--- src/rtl/mvu_job_dispatcher.sv ---
// mvu_job_dispatcher
//   Queues MVU job descriptors from the host/pito control path and dispatches
//   them strictly in order to their target MVU over the per-MVU
//   prec/baddr/iword/start configuration bundle. A job is launched only when
//   its target MVU is neither busy nor still marked in flight. The head job
//   blocks all later jobs until it has been handed off.
//
//   Optional feature (macro MVU_DISPATCH_TIMEOUT_EN): bounds the wait for the
//   MVU busy acknowledge to ACK_TO cycles. On expiry the sticky err_timeout is
//   set, the in-flight mark is dropped and the job is popped. Without the
//   macro, ACK waits indefinitely and err_timeout is tied low.
//
// Ports
//   clk, rst_n                clock, asynchronous active-low reset
//   job_valid / job_ready     host job handshake (ready = FIFO not full)
//   job_mvu/prec/baddr/iword  job descriptor
//   mvu_data_prec/baddr/iword per-MVU configuration slices (slice i = [W*i +: W])
//   mvu_data_start            one-cycle start pulse per MVU
//   mvu_data_busy             MVU busy inputs
//   mvu_irq_tap               MVU job-done pulses
//   inflight                  MVU has a dispatched, unfinished job
//   q_count                   number of queued jobs
//   err_timeout               sticky busy-acknowledge timeout flag
module mvu_job_dispatcher #(
   parameter int NMVU   = 8,
   parameter int XLEN   = 32,
   parameter int QDEPTH = 4,
   parameter int ACK_TO = 16
) (
   input  logic                    clk,
   input  logic                    rst_n,
   input  logic                    job_valid,
   output logic                    job_ready,
   input  logic [$clog2(NMVU)-1:0] job_mvu,
   input  logic [31:0]             job_prec,
   input  logic [31:0]             job_baddr,
   input  logic [XLEN-1:0]         job_iword,
   output logic [NMVU*32-1:0]      mvu_data_prec,
   output logic [NMVU*32-1:0]      mvu_data_baddr,
   output logic [NMVU*XLEN-1:0]    mvu_data_iword,
   output logic [NMVU-1:0]         mvu_data_start,
   input  logic [NMVU-1:0]         mvu_data_busy,
   input  logic [NMVU-1:0]         mvu_irq_tap,
   output logic [NMVU-1:0]         inflight,
   output logic [$clog2(QDEPTH):0] q_count,
   output logic                    err_timeout
);

   localparam int MW = $clog2(NMVU);
   localparam int PW = $clog2(QDEPTH);
   localparam int CW = PW + 1;
   localparam logic [CW-1:0] FULL_CNT = CW'(QDEPTH);

   typedef enum logic [1:0] {
      IDLE  = 2'd0,
      LOAD  = 2'd1,
      START = 2'd2,
      ACK   = 2'd3
   } state_t;

   state_t state_r;
   state_t state_nxt_s;

   logic [MW-1:0]   fifo_mvu_r   [QDEPTH];
   logic [31:0]     fifo_prec_r  [QDEPTH];
   logic [31:0]     fifo_baddr_r [QDEPTH];
   logic [XLEN-1:0] fifo_iword_r [QDEPTH];

   logic [PW-1:0] wr_ptr_r;
   logic [PW-1:0] rd_ptr_r;
   logic [CW-1:0] count_r;
   logic [CW-1:0] count_nxt_s;
   logic          ready_r;

   logic [MW-1:0]   head_mvu_s;
   logic [31:0]     head_prec_s;
   logic [31:0]     head_baddr_s;
   logic [XLEN-1:0] head_iword_s;

   logic empty_s;
   logic full_s;
   logic push_s;
   logic pop_s;
   logic tgt_ok_s;
   logic tgt_free_s;
   logic load_s;
   logic timeout_s;

   logic [NMVU-1:0] onehot_s;
   logic [NMVU-1:0] set_mask_s;
   logic [NMVU-1:0] clr_mask_s;
   logic [NMVU-1:0] inflight_r;
   logic [NMVU-1:0] start_r;

   logic [NMVU*32-1:0]   prec_r;
   logic [NMVU*32-1:0]   baddr_r;
   logic [NMVU*XLEN-1:0] iword_r;

   assign head_mvu_s   = fifo_mvu_r[rd_ptr_r];
   assign head_prec_s  = fifo_prec_r[rd_ptr_r];
   assign head_baddr_s = fifo_baddr_r[rd_ptr_r];
   assign head_iword_s = fifo_iword_r[rd_ptr_r];

   assign empty_s = (count_r == {CW{1'b0}});
   assign full_s  = (count_r == FULL_CNT);
   assign push_s  = job_valid && !full_s;

   // An id field wider than needed can name a non-existent MVU.
   assign tgt_ok_s   = (32'(head_mvu_s) < 32'(NMVU));
   assign tgt_free_s = tgt_ok_s && !mvu_data_busy[head_mvu_s] && !inflight_r[head_mvu_s];
   assign onehot_s   = tgt_ok_s ? ({{(NMVU-1){1'b0}}, 1'b1} << head_mvu_s) : {NMVU{1'b0}};

`ifdef MVU_DISPATCH_TIMEOUT_EN
   localparam int AW = $clog2(ACK_TO + 1);
   logic [AW-1:0] ack_cnt_r;
   logic          ack_to_hit_s;
   logic          err_r;

   // ACK dwell counter; zero on every ACK entry.
   always_ff @(posedge clk or negedge rst_n) begin
      if (!rst_n) begin
         ack_cnt_r <= {AW{1'b0}};
      end else if (state_r == ACK) begin
         ack_cnt_r <= ack_cnt_r + AW'(1);
      end else begin
         ack_cnt_r <= {AW{1'b0}};
      end
   end

   // Counter value during the ACK_TO-th ACK cycle.
   assign ack_to_hit_s = (ack_cnt_r == AW'(ACK_TO - 1));

   // Sticky timeout flag, cleared only by reset.
   always_ff @(posedge clk or negedge rst_n) begin
      if (!rst_n) begin
         err_r <= 1'b0;
      end else if (timeout_s) begin
         err_r <= 1'b1;
      end
   end

   assign err_timeout = err_r;
`else
   assign err_timeout = 1'b0;
`endif

   // Dispatch FSM next-state and control decode.
   always_comb begin
      state_nxt_s = state_r;
      pop_s       = 1'b0;
      timeout_s   = 1'b0;
      case (state_r)
         IDLE: begin
            if (!empty_s) begin
               if (!tgt_ok_s) begin
                  // Unroutable head: discard it without driving anything.
                  pop_s = 1'b1;
               end else if (tgt_free_s) begin
                  state_nxt_s = LOAD;
               end else begin
                  state_nxt_s = IDLE;
               end
            end else begin
               state_nxt_s = IDLE;
            end
         end
         LOAD: begin
            state_nxt_s = START;
         end
         START: begin
            state_nxt_s = ACK;
         end
         ACK: begin
            if (mvu_data_busy[head_mvu_s]) begin
               pop_s       = 1'b1;
               state_nxt_s = IDLE;
            end
`ifdef MVU_DISPATCH_TIMEOUT_EN
            else if (ack_to_hit_s) begin
               timeout_s   = 1'b1;
               pop_s       = 1'b1;
               state_nxt_s = IDLE;
            end
`endif
            else begin
               state_nxt_s = ACK;
            end
         end
         default: begin
            state_nxt_s = IDLE;
         end
      endcase
   end

   // Derived strobes and FIFO occupancy update.
   always_comb begin
      load_s      = (state_r == IDLE) && (state_nxt_s == LOAD);
      set_mask_s  = (state_r == START) ? onehot_s : {NMVU{1'b0}};
      clr_mask_s  = mvu_irq_tap | (timeout_s ? onehot_s : {NMVU{1'b0}});
      count_nxt_s = count_r;
      case ({push_s, pop_s})
         2'b10:   count_nxt_s = count_r + CW'(1);
         2'b01:   count_nxt_s = count_r - CW'(1);
         default: count_nxt_s = count_r;
      endcase
   end

   // FSM state register.
   always_ff @(posedge clk or negedge rst_n) begin
      if (!rst_n) begin
         state_r <= IDLE;
      end else begin
         state_r <= state_nxt_s;
      end
   end

   // Job FIFO storage, pointers and occupancy; pointers wrap naturally.
   always_ff @(posedge clk or negedge rst_n) begin
      if (!rst_n) begin
         wr_ptr_r <= {PW{1'b0}};
         rd_ptr_r <= {PW{1'b0}};
         count_r  <= {CW{1'b0}};
         ready_r  <= 1'b1;
         for (int i = 0; i < QDEPTH; i++) begin
            fifo_mvu_r[i]   <= {MW{1'b0}};
            fifo_prec_r[i]  <= 32'h0000_0000;
            fifo_baddr_r[i] <= 32'h0000_0000;
            fifo_iword_r[i] <= {XLEN{1'b0}};
         end
      end else begin
         if (push_s) begin
            fifo_mvu_r[wr_ptr_r]   <= job_mvu;
            fifo_prec_r[wr_ptr_r]  <= job_prec;
            fifo_baddr_r[wr_ptr_r] <= job_baddr;
            fifo_iword_r[wr_ptr_r] <= job_iword;
            wr_ptr_r               <= wr_ptr_r + PW'(1);
         end
         if (pop_s) begin
            rd_ptr_r <= rd_ptr_r + PW'(1);
         end
         count_r <= count_nxt_s;
         ready_r <= (count_nxt_s != FULL_CNT);
      end
   end

   // Per-MVU configuration slices, loaded on the edge that enters LOAD.
   always_ff @(posedge clk or negedge rst_n) begin
      if (!rst_n) begin
         prec_r  <= {(NMVU*32){1'b0}};
         baddr_r <= {(NMVU*32){1'b0}};
         iword_r <= {(NMVU*XLEN){1'b0}};
      end else begin
         for (int i = 0; i < NMVU; i++) begin
            if (load_s && onehot_s[i]) begin
               prec_r[32*i +: 32]     <= head_prec_s;
               baddr_r[32*i +: 32]    <= head_baddr_s;
               iword_r[XLEN*i +: XLEN] <= head_iword_s;
            end
         end
      end
   end

   // Start pulse: high for exactly the START cycle.
   always_ff @(posedge clk or negedge rst_n) begin
      if (!rst_n) begin
         start_r <= {NMVU{1'b0}};
      end else if (state_r == LOAD) begin
         start_r <= onehot_s;
      end else begin
         start_r <= {NMVU{1'b0}};
      end
   end

   // In-flight tracking. A set never collides with a real clear of the same
   // MVU because dispatch needs inflight=0, so a stray irq on an idle MVU
   // is harmlessly overridden by the set.
   always_ff @(posedge clk or negedge rst_n) begin
      if (!rst_n) begin
         inflight_r <= {NMVU{1'b0}};
      end else begin
         inflight_r <= (inflight_r & ~clr_mask_s) | set_mask_s;
      end
   end

   assign job_ready      = ready_r;
   assign q_count        = count_r;
   assign inflight       = inflight_r;
   assign mvu_data_start = start_r;
   assign mvu_data_prec  = prec_r;
   assign mvu_data_baddr = baddr_r;
   assign mvu_data_iword = iword_r;

endmodule

--- config.mk ---
export PLATFORM = asap7
export DESIGN_NAME = mvu_job_dispatcher
export DESIGN_NICKNAME = d
export VERILOG_FILES = /design/src/rtl/mvu_job_dispatcher.sv
export SDC_FILE = /design/constraint.sdc
export NUM_CORES = 2
export LEC_CHECK = 0
export CAP_MARGIN = 40
export CORE_UTILIZATION = 53
export CORNER = TC
export CTS_BUF_LIST = BUFx16f_ASAP7_75t_R
export CTS_CLUSTER_DIAMETER = 8
export DETAILED_ROUTE_END_ITERATION = 10
export DONT_BUFFER_PORTS = 1
export PLACE_DENSITY_LB_ADDON = 0.12
export SLEW_MARGIN = 10
export SYNTH_ARGS = -nofsm -noshare
export SYNTH_HDL_FRONTEND = slang
export SYNTH_SLANG_ARGS = --single-unit
--- constraint.sdc ---
# times in ps, capacitances in fF
create_clock -name clk -period 890 [get_ports clk]
set_input_delay 0 -clock clk [delete_from_list [all_inputs] [get_ports clk]]
set_output_delay 0 -clock clk [all_outputs]
set_load 0.5 [all_outputs]
==> results.txt <==
via density per instance -> 7.49
Placement Rows -> 143
area share of the largest cell type after synthesis -> 56.1%
CP Capture Type -> register
Cell variety after synth -> 33
simple-gate share of the synthesized area -> 16.7%
CTS sink cnt -> 1190
Routed Antenna Nets -> 0
max_slew headroom -> -125%
Worst path slowest cell -> BUFx3
Final Util -> 63.7%
Min Clock Period, post-route -> 757 ps
DRC Markers -> 0
GRT Resource Usage Total -> 15.5%
Worst Path Arrival -> 827 ps
area share of fa/ha/maj cells after synthesis -> 0%
routed length on M4 -> 3760 µm
Root Buffer -> BUFx16f
element type at the critical path start -> register
# diodes -> 0
worst skew pair latency -> 96 ps
violated checks -> max-slew violations
Max Cap Violations -> 0
Initial Util -> 53.6%
outcome -> complete, but fails checks
XOR/XNOR share of the synthesized area -> 0.120%
Die Ht -> 41.0 µm
First DRT Iteration DRCs -> 1686
post-route setup TNS -> 0 ps
count leader, synth -> DFFASRHQNx1
Routed WL per cell -> 2.90 µm
Peak VDD IR -> 3.96 mV
part of the power in registers -> 35.9%
combinational group share of total power -> 46.9%
max incr delay on CP -> 81 ps
fin crit share -> 85.1%
Layout area overhead -> 18.9%
RSZ-0062 raised after global routing -> false
main combinational cell family by area after synthesis -> compound AO/OA/AOI/OAI gates
Mapped Cells -> 5481
M2 wire length -> 7520 µm
Reg clk slew, reported paths -> 16 ps
switching share of power -> 40.2%
Syn Area/Cell -> 0.147 µm²
IO buf count -> 0
First-pass DRT Iterations -> 4
Seq/Total Area, Yosys -> 56.1%
Yosys warnings -> 1
Final Wtd Congestion -> 0.604
# nets final -> 7395
grt total ovfl -> 0
worst path bufs/invs -> 4
DR WL M3 -> 10200 µm
Pleak -> 652 nW
Clock Skews -> 12.2 ps
global-route wire length before repair -> 31500 µm
PD cells -> 8700 nW/µm²
Max Fclk -> 1320 MHz
Internal Power -> 4.98 mW
WP data required -> 960 ps
#FFs+latches synth -> 1190
ys async rst share -> 100%
setup violators final -> 0
Max Root-Sink Buffers -> 3
Slew @ Worst Pin -> 720 ps
hold slack -> 13.5 ps
die span in x -> 41.0 µm
CORE AREA -> 1500 µm²
Post-synth top cells -> 1190 x DFFASRHQNx1, 805 x INVx1, 679 x OA21x2, 595 x AO21x1, 587 x NAND2x1
total net switching power -> 3.34 mW
clock network fraction of design power -> 17.2%
largest net degree at the start of global routing -> 225
die area -> 1680 µm²
worst min path class -> input port to register
worst-path maximum fanout -> 68
most used cell, CP -> BUFx3
drt total wl -> 22400 µm
HPWL Detailed -> 15400 µm
total CTS buffers -> 84
worst-path cell chain -> BUFx3, AND2x2, AOI211x1, NOR2x1, OA31x2, AO32x2, BUFx3, AND4x1, BUFx10, BUFx24, OA21x2
Compound-Gate Fraction of Synth Area -> 18.5%
CTS tree -> built
Crit Path Category -> register to register
synthesized cell area -> 804 µm²
Crit path max-delay family -> buffers and inverters
IO Pins -> 907
Yosys top cell by area -> DFFASRHQNx1
H-tree depth -> 3
max-slew violations -> 207
Final Hold Fails -> 0
via count of the first global-routing pass -> 47.8k
largest cells by area after synthesis -> DFFASRHQNx1 56%, OA21x2 8.6%, AO21x1 6.5%
Post-synth top flop -> DFFASRHQNx1
total number of vias -> 57.7k
share of cells above drive strength 1 -> 29.0%
-- flip-flops by register name, summed over array words and instances, names as in the netlist, 12 cells and up --
name and count:
mvu_data_iword 256, fifo_baddr_r 128, fifo_mvu_r 12, fifo_prec_r 128, mvu_data_prec 256, fifo_iword_r 128, mvu_data_baddr 256
-- worst reg2reg max path, delay by kind of cell, from the launching register on --
kind                   cells  stage delay (ps)
AOI/OAI and AO/OA          4              249
DFF                        1               72
buffers and inverters      4              226
and+or+nand+nor            3              187
-- power groups by stage --
| stage | clock, mW | sequential (mW) | combinational, mW |
|---|---|---|---|
| 3_5_place_dp | 0 | 3.02 | 3.57 |
| 5_1_grt | 1.48 | 3.02 | 4.05 |
| 4_1_cts | 1.43 | 2.99 | 3.82 |
| 6_report | 1.43 | 2.99 | 3.90 |
| 3_3_place_gp | 0 | 3.01 | 3.53 |
| 2_1_floorplan | 0 | 2.97 | 3.00 |
-- routing by layer --
metal	vias to the layer above	share of wire, %	GRT usage [%]
M1	19500	-	-
M2	32200	34	37.5
M3	5282	46	29.6
M4	753	17	6.93
M5	6	3.9	3.13
M6	0	0.0089	0
M7	-	0	0
-- cell type report --
type / count / area (µm²)
Multi-Input combinational cell: 3038 / 284
Clock inverter: 73 / 14.5
Timing Repair Buffer: 966 / 81.9
Inverter: 806 / 35.3
Tap cell: 358 / 10.4
Sequential cell: 1190 / 451
Tie cell: 1191 / 52.1
Clock buffer: 84 / 26.9
Fill cell: 7800 / 545
-- cell usage in the layout (no fill, tap or decap), types with 9 or more instances in the layout --
| cell type | count |
|---|---|
| NAND2x1 | 587 |
| AO21x1 | 595 |
| BUFx24 | 22 |
| OA21x2 | 679 |
| OR2x2 | 99 |
| TIEHIx1 | 1190 |
| INVx1 | 808 |
| DFFASRHQNx1 | 1190 |
| BUFx6f | 17 |
| BUFx2 | 891 |
| BUFx3 | 24 |
| AND4x1 | 13 |
| INVx2 | 12 |
| AND3x1 | 210 |
| AND2x2 | 203 |
| CKINVDCx10 | 10 |
| BUFx16f | 87 |
| OA211x2 | 13 |
| NOR2x1 | 402 |
| AOI21x1 | 193 |
| INVx8 | 9 |
-- path summary, 6_finish.rpt --
kind / start / end / slack (ps) / cells after the start
max in group asynchronous: rst_n / mvu_data_iword[190] / 265 / 9
hold reg to reg: mvu_data_iword[4] / mvu_data_iword[4] / 57 / 1
min in group asynchronous: rst_n / fifo_prec_r[3] / 16 / 6
setup / recovery: rd_ptr_r[0] / mvu_data_baddr[52] / 133 / 11
hold / removal: job_baddr[24] / fifo_baddr_r[120] / 13 / 7
setup reg to reg: rd_ptr_r[0] / mvu_data_baddr[52] / 133 / 11
-- kinds of logic (layout without fill, tap and decap cells) --
kind of cell	Yosys count	after routing
AOI/OAI and AO/OA	1503	1503
xor gates and xnor gates	6	6
DFF	1190	1190
other	2	1191
and+or+nand+nor	1529	1529
buffers and inverters	1251	1929
-- per-stage QoR --
stage | power, mW | worst slack (ps) | cells | area, µm²
after floorplan | 5.98 | 460 | 6670 | 856
after global placement | 6.54 | 211 | 6637 | 842
after detailed placement | 6.59 | 195 | 6644 | 845
after CTS | 8.24 | 195 | 7694 | 951
after global routing | 8.55 | 129 | 7706 | 956
final | 8.32 | 133 | 7706 | 956
-- what timing repair did --
| item | CTS | global route |
|---|---|---|
| hold buffers | 893 | 0 |
| setup buffers | 0 | 0 |
| endpoints found under the hold margin | 1014 | 0 |
(Power assumes the default switching activity.)
